## config.mk

```make
export PLATFORM = asap7
export DESIGN_NAME = gate_bist
export DESIGN_NICKNAME = d
export VERILOG_FILES = /design/src/rtl/gate_bist_pkg.sv /design/src/rtl/gate_bist_golden.sv /design/src/rtl/gate_bist.sv
export SDC_FILE = /design/constraint.sdc
export NUM_CORES = 1
export LEC_CHECK = 0
export CORE_AREA = 2 2 9.2 9.4
export CORNER = BC
export DETAILED_ROUTE_END_ITERATION = 10
export DIE_AREA = 0 0 11.2 11.4
export DONT_BUFFER_PORTS = 1
export PLACE_DENSITY = 0.79
export SYNTH_ARGS = -nofsm -noshare
export SYNTH_HDL_FRONTEND = slang
export SYNTH_SLANG_ARGS = --single-unit
```

## constraint.sdc

```tcl
# times in ps, capacitances in fF
create_clock -name clk_in -period 499 [get_ports clk_in]
set_clock_uncertainty 5 [all_clocks]
set_input_delay 99.8 -clock clk_in [delete_from_list [all_inputs] [get_ports clk_in]]
set_output_delay 99.8 -clock clk_in [all_outputs]
set_load 2 [all_outputs]
```

## src/rtl/gate_bist_pkg.sv

```systemverilog
// gate_bist_pkg: shared types and helpers for the gate-block self-test.
//   - state_e     : BIST sequencer states
//   - *_B         : bit positions of each gate output inside the 8-bit obs word
//   - expected_obs: golden obs word for a 2-bit {a,b} vector
//   - popcount8   : number of set bits in an 8-bit word
package gate_bist_pkg;

  typedef enum logic [1:0] {
    ST_IDLE   = 2'd0,
    ST_SETTLE = 2'd1,
    ST_CHECK  = 2'd2,
    ST_DONE   = 2'd3
  } state_e;

  localparam int ANOT_B = 7;
  localparam int BNOT_B = 6;
  localparam int AND_B  = 5;
  localparam int NAND_B = 4;
  localparam int NOR_B  = 3;
  localparam int OR_B   = 2;
  localparam int XOR_B  = 1;
  localparam int XNOR_B = 0;

  localparam logic [1:0] VEC_LAST = 2'd3;

  // Golden obs word, built from the gate equations so the bit map and the
  // expected values cannot drift apart: 00->D9, 01->96, 10->56, 11->25.
  function automatic logic [7:0] expected_obs(input logic [1:0] vec);
    logic       a_s;
    logic       b_s;
    logic [7:0] exp_s;
    a_s            = vec[1];
    b_s            = vec[0];
    exp_s          = 8'h00;
    exp_s[ANOT_B]  = ~a_s;
    exp_s[BNOT_B]  = ~b_s;
    exp_s[AND_B]   = a_s & b_s;
    exp_s[NAND_B]  = ~(a_s & b_s);
    exp_s[NOR_B]   = ~(a_s | b_s);
    exp_s[OR_B]    = a_s | b_s;
    exp_s[XOR_B]   = a_s ^ b_s;
    exp_s[XNOR_B]  = ~(a_s ^ b_s);
    return exp_s;
  endfunction

  function automatic logic [3:0] popcount8(input logic [7:0] word);
    logic [3:0] cnt_s;
    cnt_s = 4'd0;
    for (int i = 0; i < 8; i++) begin
      cnt_s = cnt_s + {3'd0, word[i]};
    end
    return cnt_s;
  endfunction

endpackage

```

## src/rtl/gate_bist_golden.sv

```systemverilog
// gate_bist_golden: combinational compare stage.
//   vec      : current {a,b} stimulus vector (a is MSB)
//   obs      : sampled gate-block outputs
//   mask     : per-bit compare enable; masked bits never mismatch
//   mism     : (obs ^ expected) & mask
//   mism_cnt : number of mismatching bits (0..8)
module gate_bist_golden
  import gate_bist_pkg::*;
(
  input  logic [1:0] vec,
  input  logic [7:0] obs,
  input  logic [7:0] mask,
  output logic [7:0] mism,
  output logic [3:0] mism_cnt
);

  logic [7:0] expected_s;

  // Golden lookup, masked difference and its bit count.
  always_comb begin
    expected_s = expected_obs(vec);
    mism       = (obs ^ expected_s) & mask;
    mism_cnt   = popcount8(mism);
  end

endmodule

```

## src/rtl/gate_bist.sv

```systemverilog
// gate_bist: BIST initiator for the two-input basic-gate block.
//   clk_in, rst_n_in   : clock, async active-low reset
//   start_in           : run request, honoured only while idle
//   a_out, b_out       : stimulus to the gate block (vector order 00,01,10,11)
//   obs_in             : gate outputs {anot,bnot,and,nand,nor,or,xor,xnor}
//   busy_out           : high from start acceptance through the DONE cycle
//   done_out           : one-cycle pulse at run end
//   pass_out           : last completed run had no mismatching bits
//   err_cnt_out        : saturating count of mismatching bits
//   fail_vec_out       : bit i set when vector i had any mismatch
//   first_fail_obs_out : obs_in captured at the first failing check
module gate_bist
  import gate_bist_pkg::*;
#(
  parameter int         SETTLE_CYCLES = 2,
  parameter int         ERR_CNT_W     = 6,
  parameter logic [7:0] CHECK_MASK    = 8'hFF
) (
  input  logic                 clk_in,
  input  logic                 rst_n_in,
  input  logic                 start_in,
  output logic                 a_out,
  output logic                 b_out,
  input  logic [7:0]           obs_in,
  output logic                 busy_out,
  output logic                 done_out,
  output logic                 pass_out,
  output logic [ERR_CNT_W-1:0] err_cnt_out,
  output logic [3:0]           fail_vec_out,
  output logic [7:0]           first_fail_obs_out
);

  if (SETTLE_CYCLES < 1 || SETTLE_CYCLES > 15) begin : g_bad_settle
    $error("gate_bist: SETTLE_CYCLES must be within 1..15");
  end
  if (ERR_CNT_W < 3 || ERR_CNT_W > 8) begin : g_bad_err_w
    $error("gate_bist: ERR_CNT_W must be within 3..8");
  end

  localparam logic [3:0] SETTLE_LAST = 4'(SETTLE_CYCLES - 1);

  state_e                 state_r;
  state_e                 state_nxt_s;
  logic [1:0]             vec_idx_r;
  logic [3:0]             settle_cnt_r;
  logic                   a_r;
  logic                   b_r;
  logic                   busy_r;
  logic                   done_r;
  logic                   pass_r;
  logic [ERR_CNT_W-1:0]   err_cnt_r;
  logic [3:0]             fail_vec_r;
  logic [7:0]             first_fail_r;
  logic [7:0]             mism_s;
  logic [3:0]             mism_cnt_s;
  logic [ERR_CNT_W+3:0]   err_sum_s;
  logic [ERR_CNT_W-1:0]   err_nxt_s;
  logic [1:0]             vec_inc_s;

  gate_bist_golden u_golden (
    .vec      (vec_idx_r),
    .obs      (obs_in),
    .mask     (CHECK_MASK),
    .mism     (mism_s),
    .mism_cnt (mism_cnt_s)
  );

  // Saturating accumulate: widen before adding so the clamp sees overflow.
  always_comb begin
    err_sum_s = {4'd0, err_cnt_r} + {{ERR_CNT_W{1'b0}}, mism_cnt_s};
    vec_inc_s = vec_idx_r + 2'd1;
    if (err_sum_s > {4'd0, {ERR_CNT_W{1'b1}}}) begin
      err_nxt_s = {ERR_CNT_W{1'b1}};
    end else begin
      err_nxt_s = err_sum_s[ERR_CNT_W-1:0];
    end
  end

  // Next-state decode of the run sequencer.
  always_comb begin
    state_nxt_s = state_r;
    case (state_r)
      ST_IDLE: begin
        if (start_in) begin
          state_nxt_s = ST_SETTLE;
        end else begin
          state_nxt_s = ST_IDLE;
        end
      end
      ST_SETTLE: begin
        if (settle_cnt_r == SETTLE_LAST) begin
          state_nxt_s = ST_CHECK;
        end else begin
          state_nxt_s = ST_SETTLE;
        end
      end
      ST_CHECK: begin
        if (vec_idx_r == VEC_LAST) begin
          state_nxt_s = ST_DONE;
        end else begin
          state_nxt_s = ST_SETTLE;
        end
      end
      ST_DONE:  state_nxt_s = ST_IDLE;
      default:  state_nxt_s = ST_IDLE;
    endcase
  end

  // Sequencer state register.
  always_ff @(posedge clk_in or negedge rst_n_in) begin
    if (!rst_n_in) begin
      state_r <= ST_IDLE;
    end else begin
      state_r <= state_nxt_s;
    end
  end

  // Stimulus, counters and result registers; all outputs come from here.
  always_ff @(posedge clk_in or negedge rst_n_in) begin
    if (!rst_n_in) begin
      vec_idx_r    <= 2'd0;
      settle_cnt_r <= 4'd0;
      a_r          <= 1'b0;
      b_r          <= 1'b0;
      busy_r       <= 1'b0;
      done_r       <= 1'b0;
      pass_r       <= 1'b0;
      err_cnt_r    <= {ERR_CNT_W{1'b0}};
      fail_vec_r   <= 4'd0;
      first_fail_r <= 8'h00;
    end else begin
      case (state_r)
        ST_IDLE: begin
          done_r <= 1'b0;
          if (start_in) begin
            busy_r       <= 1'b1;
            pass_r       <= 1'b0;
            err_cnt_r    <= {ERR_CNT_W{1'b0}};
            fail_vec_r   <= 4'd0;
            first_fail_r <= 8'h00;
            vec_idx_r    <= 2'd0;
            settle_cnt_r <= 4'd0;
            a_r          <= 1'b0;
            b_r          <= 1'b0;
          end
        end
        ST_SETTLE: begin
          if (settle_cnt_r == SETTLE_LAST) begin
            settle_cnt_r <= 4'd0;
          end else begin
            settle_cnt_r <= settle_cnt_r + 4'd1;
          end
        end
        ST_CHECK: begin
          err_cnt_r <= err_nxt_s;
          if (mism_s != 8'h00) begin
            fail_vec_r[vec_idx_r] <= 1'b1;
            // No earlier vector failed this run -> this is the first failure.
            if (fail_vec_r == 4'd0) begin
              first_fail_r <= obs_in;
            end
          end
          if (vec_idx_r == VEC_LAST) begin
            done_r <= 1'b1;
            pass_r <= (err_nxt_s == {ERR_CNT_W{1'b0}});
            a_r    <= 1'b0;
            b_r    <= 1'b0;
          end else begin
            vec_idx_r <= vec_inc_s;
            a_r       <= vec_inc_s[1];
            b_r       <= vec_inc_s[0];
          end
        end
        ST_DONE: begin
          done_r <= 1'b0;
          busy_r <= 1'b0;
        end
        default: begin
          done_r <= 1'b0;
          busy_r <= 1'b0;
        end
      endcase
    end
  end

  assign a_out              = a_r;
  assign b_out              = b_r;
  assign busy_out           = busy_r;
  assign done_out           = done_r;
  assign pass_out           = pass_r;
  assign err_cnt_out        = err_cnt_r;
  assign fail_vec_out       = fail_vec_r;
  assign first_fail_obs_out = first_fail_r;

endmodule
```

==> impl.org, run 1 <==
** Cells and area
- In the layout the commonest cells are INVx1_ASAP7_75t_R, DFFASRHQNx1_ASAP7_75t_R, TIEHIx1_ASAP7_75t_R, AO21x1_ASAP7_75t_R, AO32x1_ASAP7_75t_R.
- Once layout is complete, the cells apart from fillers number 316.
- Most frequent standard cell in the layout excluding fill and tap cells :: INVx1_ASAP7_75t_R
- Share of final-layout standard cells stronger than drive strength 1 :: 20.5%
- Antenna cell count :: 0
- After filler insertion, the fill cell instance count of the layout stands at 269.
- The multi-input combinational cells in the finished layout cover a total of 16.7 µm².
- Register area :: roughly 12 µm²
- Cells fill 69.2% of the core in the end.
- Relative to the synthesized area, the layout overhead comes to 11.3%.
- Layout Cell Area excl Fill :: 34.6 µm²
- Net count reported at finish :: about 280

** Power and ir drop
- In this run the power density over the cells is 19000 nW/µm².
- In this run switching power makes up between 40% and 50% of total power.
- Clk pwr share :: 10.9%
- Int Power :: 0.359 mW
- Sequential cell fraction of total power :: 20.3%
- In this run the static leakage power is 17.4 nW.
- Net switching power figure :: 0.297 mW
- The worst-case IR drop observed on VDD is 0.00369 V.
- Comb power frac :: 68.8%

** Placed design
- Last weighted congestion value of the routability-driven placer :: between 0.5 and 0.6
- Port Buffers :: 0
- Including well taps, the total number of placed cells is approximately 300.
- The HPWL after detailed placement is between 400 and 500 µm.
- After detailed placement, the total cell area comes to 33.8 µm².

** Clock network
- Clock tree synthesis inserted a total of 5 buffers.
- Clock root buffer master :: BUFx2_ASAP7_75t_R
- H-tree Lvls :: 2
- Hold buffer count at CTS :: 0
- Clock-pin slew was measured on the worst setup and hold paths at 23 ps.
- Buffers added to address setup during post-CTS repair amount to 0.
- The longest clock path from root to sink contains 2 buffers.
- The clock drives 31 sinks.
- At the later pin of the worst-skew pair, clock insertion delay measures 38 ps.
- TritonCTS built the clock tree.
- After clock tree synthesis, the repair step resized 0 gates.

** Synth
- Summing the sequential cell areas from Yosys gives a little under two fifths of the chip area.
- After synthesis, the mean cell area works out to 0.137 µm².
- Yosys warning count :: 1
- Number of distinct library cell variants in the gate-level netlist after synthesis :: 37
- Counting every instance in the synthesized netlist gives approximately 230.
- Mapped Area :: 31.1 µm²
- In the post-synthesis netlist, the biggest area contributors are DFFASRHQNx1_ASAP7_75t_R, INVx1_ASAP7_75t_R, XNOR2x2_ASAP7_75t_R, AO32x1_ASAP7_75t_R, AO22x1_ASAP7_75t_R.
- Post-synthesis register bit count :: 31
- Async set or reset register ratio after synthesis :: 100%
- In this run the biggest area consumer among cell types represents 37.8% of the synthesized area.
- Among all flip-flop cells after synthesis, the most frequent one is DFFASRHQNx1_ASAP7_75t_R.
- The largest total area in the synthesized netlist belongs to DFFASRHQNx1_ASAP7_75t_R.

** Floorplan
- Total die area :: approximately 130 µm²
- Row generation in the floorplan step produced 26 rows.
- Measured along the x axis, the die boundary spans ~11 µm.
- In this run the count of I/O pins placed on the die edge is 34.
- Core Box Area :: 50.0 µm²
- Vertical die dimension :: 11.4 µm
- Starting utilization of the core area :: 62.1%

** Hold path
- In this run the most critical hold path is launched from fail_vec_out[3].
- The min-delay analysis places its worst path in the category flop to flop.

** STA
- Unrepaired setup endpoints after global routing :: false
- Relative slew slack :: just under 80%
- Of the available clock period, the critical path in the final layout requires 90.4%.
- Number of endpoints with negative hold slack in the final report :: 0
- The routed design could run at a clock period as short as 451 ps.
- Final setup TNS :: 0 ps
- At the pin with the least slew margin, the transition time is ~73 ps.
- Setup violations remaining at the end of the flow were counted as 0.
- The final-report max-slew violation count was 0.
- Based on the critical path, the design can be clocked at up to 2220 MHz.

** GRT
- Summed over all layers, the global routing overflow is 0.
- Total track usage :: roughly 6.0%
- The number of global-route vias before repair came to 2129.
- Entering global routing, the biggest net connects 32 pins.
- The first global-routing pass estimated roughly 1000 µm of wire.

** Drt
- Via Count :: 2227
- Count of nets left with antenna violations after detail routing :: 0
- 1st-pass router iterations :: 3
- Length of routed M3 wiring :: around 320 µm
- First DRT Iteration DRCs :: 56
- After detailed routing, the wire length on M2 is 192 µm.
- After detailed routing, the average wire length per cell comes to 1.94 µm.
- In the routed layout, each cell is associated on average with a via count of 7.05.
- After detailed routing, the total wire length is 614 µm.
- After detailed routing, the number of remaining DRC violations is 0.
- Routed length on M4 :: just over 80 µm

** Setup path
- By startpoint and endpoint, the worst setup path is classified as flop to flop.
- Required time of the critical path :: 519 ps
- Worst Setup End Kind :: flop
- The worst setup path is launched from a flop.
- The startpoint identified for the worst register-to-register timing path is vec_idx_r[0].
- Critical path arrival :: approximately 470 ps
- Launch point of the worst path :: vec_idx_r[0]
- Worst-path fanout max :: 8

** Job
- Maximum Capacitance Violations :: 0

** Status
- The run finished with clean final reports.
[critical path, cell delays in order, from the launching register on]
cell and delay, ps:
DFFASRHQNx1_ASAP7_75t_R 63, AND2x2_ASAP7_75t_R 25, XNOR2x2_ASAP7_75t_R 28, FAx1_ASAP7_75t_R 43, FAx1_ASAP7_75t_R 46, INVx1_ASAP7_75t_R 14
FAx1_ASAP7_75t_R 24, XNOR2x2_ASAP7_75t_R 32, OR3x1_ASAP7_75t_R 28, NAND2x1_ASAP7_75t_R 16, FAx1_ASAP7_75t_R 20, INVx1_ASAP7_75t_R 16
OA21x2_ASAP7_75t_R 19, AO22x2_ASAP7_75t_R 22, AO21x1_ASAP7_75t_R 17, AO32x1_ASAP7_75t_R 19
[per-layer routing]
layer / share of wire, % / GRT usage (%)
M4: 13 / 3.18
M7: 0 / 0
M5: 3.1 / 1.32
M6: 0 / 0
M2: 31 / 12.4
M3: 52 / 12.4
[final timing paths]
path                                         endpoint  slack (ps)  depth (start not counted)
worst max-delay path                         pass_out          48                         15
worst min-delay path                  fail_vec_out[3]          34                          1
worst max register to register               pass_out          48                         15
worst min register to register        fail_vec_out[3]          34                          1
max in group asynchronous       first_fail_obs_out[7]         437                          0
min in group asynchronous             settle_cnt_r[0]          36                          0
[Yosys cell counts, drive strengths merged, types with 6 or more instances]
master / count
OA21: 9
AO22: 11
AO21: 14
AO32: 12
BUF: 6
OR3: 9
AND2: 6
NAND2: 8
INV: 45
DFFASRHQN: 31
OAI21: 7
XNOR2: 13
AND3: 12
[metrics by stage]
stage	hold slack, ps	setup slack, ps	total power, mW
floorplan	32.7	30.8	0.543
global placement	34.1	40.2	0.582
detailed placement	34.1	34.5	0.587
CTS	34.3	48.0	0.657
global route	31.9	28.6	0.681
finish	34.3	48.1	0.657
[cell type report]
class	instances	share of cell area, %
inverter	45	5.69
tap	52	4.38
clock inverter	1	0.211
tie	31	3.92
clock buffer	7	2.23
sequential	31	34.0
multi-input combinational	144	48.4
timing repair buffer	5	1.26
[kinds of logic after synthesis]
logic type,Yosys count,synth area share (%)
DFF,31,37.8
other,1,0.141
adders and majority gates,5,3.05
AOI/OAI and AO/OA,67,25.1
buffers and inverters,51,8.21
xor gates and xnor gates,16,8.40
and+or+nand+nor,56,17.3
[registers in the layout (all words and copies together), names as in the netlist, 2 cells and up]
register	cells
first_fail_obs_out	8
fail_vec_out	4
err_cnt_out	6
state_r	2
settle_cnt_r	4
vec_idx_r	2
[power by group through the flow]
| stage | Sequential, mW | Clock [mW] | Combinational (mW) |
|---|---|---|---|
| floorplan | 0.122 | 0 | 0.421 |
| global placement | 0.135 | 0 | 0.446 |
| finish | 0.134 | 0.0714 | 0.452 |
| detailed placement | 0.136 | 0 | 0.451 |
| CTS | 0.134 | 0.0717 | 0.451 |
| global route | 0.136 | 0.0752 | 0.470 |
No activity file was read; power rests on OpenSTA's default activity.
==> run 2: changes to the inputs <==
- MAX_ROUTING_LAYER: not set -> M5
==> impl.org, run 2 (synthesis gave the netlist of run 1 again) <==
** Setup path
- Critical path startpoint category :: flop
- On the critical path, the stage with the largest delay is an instance of DFFASRHQNx1_ASAP7_75t_R.
- Most frequent cell on the critical path :: FAx1_ASAP7_75t_R
- Together, buffers and inverters on the worst path number 2.
- For this run, the slowest stage of the critical path takes between 60 and 70 ps.
- CP delay by family, top :: adder cells
- Of all nets on the critical path, the largest fanout is 8.
- Critical path arrival :: 471 ps
- Walking the worst path, the cells encountered are AND2x2 -> XNOR2x2 -> FAx1 -> FAx1 -> INVx1 -> FAx1 -> XNOR2x2 -> OR3x1 -> NAND2x1 -> FAx1 -> INVx1 -> OA21x2 -> AO22x2 -> AO21x1 -> AO32x1.
- CP Class :: flop to flop
- Worst Setup End Kind :: flop
- Required time of the critical path :: 519 ps

** Clock network
- Maximum clock path buffer count :: 2
- Hold buffer count at CTS :: 0
- H-tree Lvls :: 2
- Clock root buffer master :: BUFx2_ASAP7_75t_R
- Clock tree synthesis found a total of 31 sinks.
- Post-CTS Resized :: 0
- Clock-pin slew was measured on the worst setup and hold paths at 22 ps.
- After clock tree synthesis, the setup repair step added 0 buffers.
- TritonCTS created 5 clock buffers.
- For the worst-skew pair, the clock arrives at the later sink with an insertion delay of 38 ps.
- TritonCTS built the clock tree.

** Placed design
- During placement, the flow inserted port buffers numbering 0.
- Number of placed instances with taps included :: 308
- Detailed placement ended at an HPWL of 490 µm.
- Once placement finished, the instance area stood at 33.8 µm².
- Routability-driven placement finished with a final weighted congestion of 0.668.

** Power and ir drop
- Sequential cell fraction of total power :: roughly 20%
- The clock network burns 10.8% of the power.
- For this design the static power due to leakage is 17.4 nW.
- P per Cell Area :: 18900 nW/µm²
- Switching Share :: 45.2%
- Across the VDD grid, the largest voltage drop is roughly 0.0038 V.
- Combinational cells account for 68.9% of the total power.
- Net switching power figure :: 0.296 mW
- The internal power of the cells totals 0.359 mW.

** Cells and area
- Layout Cells excl Fill :: 316
- Once layout is done, the placed cells without fillers occupy 34.6 µm².
- Most frequent standard cell in the layout excluding fill and tap cells :: INVx1_ASAP7_75t_R
- The area growth from synthesis to layout is 11.3%.
- The number of antenna diodes in the final layout is 0.
- Leading cell types in the layout, fill and taps excluded :: INVx1_ASAP7_75t_R, DFFASRHQNx1_ASAP7_75t_R, TIEHIx1_ASAP7_75t_R, AO21x1_ASAP7_75t_R, AO32x1_ASAP7_75t_R
- Net count reported at finish :: 278
- In the final layout, the share of cells above drive strength 1 is 20.5%.
- FILL cells :: roughly 280
- The register with the most flip-flops in the layout has 8 of them.
- Core utilization of the finished layout :: approximately 70%

** STA
- Clock period minus final worst setup slack :: 452 ps
- Slew at the pin closest to its max-slew limit :: 71.8 ps
- Unrepaired setup endpoints after global routing :: false
- Maximum operating frequency :: 2210 MHz
- Final worst path period share :: 90.5%
- The final-report max-slew violation count was 0.
- Final-report setup violation count :: 0
- The worst pin sits at a relative slew slack of 77.6%.
- Setup total negative slack on the finished layout was measured at 0 ps.
- The count of final hold-check violations was 0.

** Drt
- For this block, the via count after detailed routing is 2248.
- Remaining design rule violation count :: 0
- The first detailed-routing pass took 4 iterations.
- After the first detailed-routing iteration, the DRC count stood at 59.
- After detailed routing, the average wire length per cell comes to just under 2 µm.
- The detail route stage leaves a number of antenna-violating nets equal to 0.
- Using the TritonRoute via totals, the vias-per-cell ratio works out to 7.11.
- Post-Route WL :: about 600 µm

** Floorplan
- Die outline width :: 11.2 µm
- In this run the count of I/O pins placed on the die edge is 34.
- Vertical die dimension :: ~11 µm
- Total die area :: between 100 and 150 µm²
- The floorplan step defined a core boundary enclosing 50.0 µm².
- For this configuration, the core starts out at a cell density of just over 60%.
- The floorplan has 26 rows.

** Job
- Maximum Capacitance Violations :: 0

** GRT
- The first global-routing pass estimated between 1000 and 1500 µm of wire.
- The number of global-route vias before repair was 2105.
- Entering global routing, the biggest net connects 32 pins.
- Total track usage :: 7.78%
- Global routing finished with a remaining overflow of 0.

** Hold path
- Worst Hold Class :: flop to flop

** Status
- Run status :: finished, final reports clean
==> run 2: cell counts in the layout (fill, tap and decap cells not counted) <==
Identical to the previous run, type by type.
==> run 2: worst paths after layout <==
check | start | end | slack, ps | cells past startpoint
setup / recovery | vec_idx_r[0] | pass_out | 47 | 15
hold / removal | fail_vec_out[3] | fail_vec_out[3] | 34 | 1
setup reg to reg | vec_idx_r[0] | pass_out | 47 | 15
hold reg to reg | fail_vec_out[3] | fail_vec_out[3] | 34 | 1
max in group asynchronous | rst_n_in | first_fail_obs_out[4] | 439 | 0
min in group asynchronous | rst_n_in | settle_cnt_r[2] | 35 | 0
==> run 2: routing by layer <==
layer / up-vias / track usage [%] / part of all wire [%] / wire [µm]
M7: - / - / 0 / 0
M6: 0 / - / 0 / 0
M5: 0 / 1.82 / 4.1 / 25
M4: 29 / 2.62 / 11 / 65
M3: 134 / 12.1 / 50 / 306
M2: 1267 / 12.6 / 35 / 211
M1: 818 / - / - / -
==> run 2: final cells by class <==
cell class,instances,area [µm²],share of cell area (%)
timing repair buffer,5,0.437,1.26
sequential,31,11.8,34.0
tap,52,1.52,4.38
multi-input combinational,144,16.7,48.4
tie,31,1.36,3.92
clock inverter,1,0.0729,0.211
inverter,45,1.97,5.69
clock buffer,7,0.773,2.23
==> run 2: per-stage QoR <==
stage	hold WS, ps	setup slack (ps)	power (mW)
global placement	34.1	40.1	0.582
floorplan	32.7	30.8	0.543
global route	31.8	29.7	0.680
CTS	34.3	46.7	0.656
detailed placement	34.1	34.2	0.587
finish	34.5	47.4	0.656
==> run 2: worst register-to-register path, stage by stage (launching register included) <==
cell and delay, ps:
DFFASRHQNx1_ASAP7_75t_R 62, AND2x2_ASAP7_75t_R 25, XNOR2x2_ASAP7_75t_R 28, FAx1_ASAP7_75t_R 43, FAx1_ASAP7_75t_R 47, INVx1_ASAP7_75t_R 14, FAx1_ASAP7_75t_R 24, XNOR2x2_ASAP7_75t_R 32
OR3x1_ASAP7_75t_R 28, NAND2x1_ASAP7_75t_R 16, FAx1_ASAP7_75t_R 20, INVx1_ASAP7_75t_R 16, OA21x2_ASAP7_75t_R 19, AO22x2_ASAP7_75t_R 22, AO21x1_ASAP7_75t_R 18, AO32x1_ASAP7_75t_R 20
==> run 2: power groups by stage <==
stage	Sequential, mW	Combinational (mW)	Clock (mW)
after floorplan	0.122	0.421	0
after global placement	0.135	0.446	0
after detailed placement	0.136	0.451	0
after CTS	0.134	0.451	0.0710
after global routing	0.136	0.469	0.0750
final	0.133	0.452	0.0706
==> run 3: changes to the inputs <==
- CORE_AREA: 2 2 9.2 9.4 -> 1.5 1.5 8.7 8.9
- DIE_AREA: 0 0 11.2 11.4 -> 0 0 10.2 10.4
==> impl.org, run 3 (synthesis gave the netlist of run 1 again) <==
** Placed design
- Last weighted congestion value of the routability-driven placer :: 0.600
- After legalization and detailed placement, the total HPWL measured 459 µm.
- Total cell area at the placement stage :: 33.7 µm²
- Input and output buffers added on the ports amount to 0.
- Worst slack at placement :: 32.8 ps

** Floorplan
- Die outline width :: 10.2 µm
- FP Rows :: 26
- Core Box Area :: 50.4 µm²
- In this run the vertical extent of the chip is 10.4 µm.
- Top Ports :: 34
- Total die area :: 106 µm²
- Once the floorplan was initialized, standard cells occupied 61.7% of the core.

** Clock network
- In this run, post-CTS repair resized a total of 0 instances.
- The number of hold buffers added after CTS was 0.
- Number of clock sinks :: 31
- In this run the clock root is driven by a BUFx2_ASAP7_75t_R.
- At the later pin of the worst-skew pair, clock insertion delay measures 37 ps.
- TritonCTS built the clock tree.
- Number of clock buffers inserted by TritonCTS :: 5
- Worst-path clk slew :: 23 ps
- In this run the deepest clock path goes through 2 buffers.
- H-tree Lvls :: 2
- Total setup buffers inserted after CTS :: 0

** Setup path
- The critical path is of the flop to flop type.
- Worst reg-to-reg setup slack :: 36 ps
- The worst setup path is launched from a flop.
- In this run the worst path has a maximum fanout of 8.
- Required time of the critical path :: 518 ps
- The most critical setup path has its startpoint at vec_idx_r[1].
- In this run the critical register-to-register path is launched from vec_idx_r[1].
- Worst Setup End Kind :: flop
- Critical path arrival :: 482 ps

** Drt
- In the final routing, the length of wire on M2 measures 191 µm.
- Post-Route WL :: 588 µm
- 1st-pass router iterations :: 5
- Dividing the detail-routed wire length by the instance count gives 1.87 µm.
- Length of routed M3 wiring :: 292 µm
- The routed layout has 2210 vias.
- The detailed router finished its first iteration with 50 violations.
- After detailed routing, the number of remaining DRC violations is 0.
- In the routed layout, each cell is associated on average with a via count of 7.02.
- The routed design uses between 80 and 90 µm of M4 wire.
- In this run the remaining antenna-violating nets after routing total 0.

** STA
- Number of endpoints with negative hold slack in the final report :: 0
- Setup repair after global routing left no endpoint under its margin.
- The final-report max-slew violation count came to 0.
- Across all setup checks in the final design, the least slack found is 35.8 ps.
- Maximum operating frequency :: approximately 2200 MHz
- Setup violations remaining at the end of the flow were counted as 0.
- Summed over all failing endpoints, the final setup total negative slack is 0 ps.
- Dividing the final minimum period by the clock period gives 92.8%.
- Relative slew slack :: 77.0%
- The clock period could shrink to 463 ps.
- Across all hold checks on the routed design, the worst slack comes to 34.3 ps.
- For the pin with the worst max-slew slack, the measured transition is 73.5 ps.

** GRT
- Maximum number of pins on one net before global-route repair :: 32
- The number of global-route vias before repair is 1970.
- First-pass GRT wire length :: 953 µm
- Overflow after GRT :: 0
- Total track usage :: 9.08%

** Power and ir drop
- Switching Share :: 45.1%
- Per report_power, the combinational group accounts for 68.5% of the total.
- Int Power :: ~0.36 mW
- The design draws 0.650 mW.
- P per Cell Area :: 18800 nW/µm²
- Sequential cells account for 20.7% of the total power.
- Net switching power figure :: approximately 0.3 mW
- The clock network burns ~11% of the power.
- Static leakage :: ~17 nW
- VDD sags by at most 0.00489 V.

** Cells and area
- The library cell used most frequently in the layout, excluding fill and tap cells, is INVx1_ASAP7_75t_R.
- Cells with a size suffix above 1 make up 20.2% of the layout.
- Antenna cell count :: 0
- The register with the most flip-flops in the layout has 8 of them.
- The finished cells cover 34.5 µm².
- Multi-input logic area :: 16.7 µm²
- Net count reported at finish :: 277
- Leading cell types in the layout, fill and taps excluded :: INVx1_ASAP7_75t_R, DFFASRHQNx1_ASAP7_75t_R, TIEHIx1_ASAP7_75t_R, AO21x1_ASAP7_75t_R, AO32x1_ASAP7_75t_R
- FILL cells :: 282
- Register area :: 11.8 µm²
- Relative area change from synthesis to final layout :: 11.1%

** Status
- Run status :: finished, final reports clean

** Job
- Maximum Capacitance Violations :: 0

** Hold path
- Worst Hold Class :: flop to flop
- Hold Crit Start :: fail_vec_out[3]
## run 3: metrics by stage
step	util, %	instances
6_report	68.5	315
5_1_grt	68.5	315
2_1_floorplan	-	257
3_3_place_gp	66.8	307
3_5_place_dp	66.8	307
4_1_cts	68.5	315
## run 3: area by class of cell
class	count	share of cell area [%]
Timing Repair Buffer	4	1.01
Clock inverter	1	0.211
Sequential cell	31	34.0
Inverter	45	5.70
Tap cell	52	4.39
Tie cell	31	3.93
Multi-Input combinational cell	144	48.5
Clock buffer	7	2.24
## run 3: power groups by stage
stage | sequential, mW | combinational, mW | clock [mW]
floorplan | 0.122 | 0.421 | 0
global placement | 0.136 | 0.442 | 0
detailed placement | 0.137 | 0.444 | 0
CTS | 0.135 | 0.446 | 0.0718
global route | 0.137 | 0.465 | 0.0742
finish | 0.134 | 0.445 | 0.0706
## run 3: worst max-delay path: stages (launching register included)
cell and delay (ps):
DFFASRHQNx1_ASAP7_75t_R 70, AND2x2_ASAP7_75t_R 30, XNOR2x2_ASAP7_75t_R 23, FAx1_ASAP7_75t_R 45, FAx1_ASAP7_75t_R 45, INVx1_ASAP7_75t_R 14, FAx1_ASAP7_75t_R 23, XNOR2x2_ASAP7_75t_R 32
OR3x1_ASAP7_75t_R 28, NAND2x1_ASAP7_75t_R 16, FAx1_ASAP7_75t_R 20, INVx1_ASAP7_75t_R 16, OA21x2_ASAP7_75t_R 20, AO22x2_ASAP7_75t_R 22, AO21x1_ASAP7_75t_R 18, AO32x1_ASAP7_75t_R 20
## run 3: final timing paths
check                                        end  cells after the start
max                                     pass_out                     15
min                              fail_vec_out[3]                      1
max reg2reg                             pass_out                     15
min reg2reg                      fail_vec_out[3]                      1
max in group asynchronous               pass_out                      0
min in group asynchronous  first_fail_obs_out[0]                      0
## run 3: per-layer routing
metal	up-vias	part of all wire [%]	global-route usage (%)
M1	814	-	-
M2	1218	32	15.0
M3	158	50	13.9
M4	20	14	3.59
M5	0	3.1	1.66
M6	0	0	-
M7	-	0	-
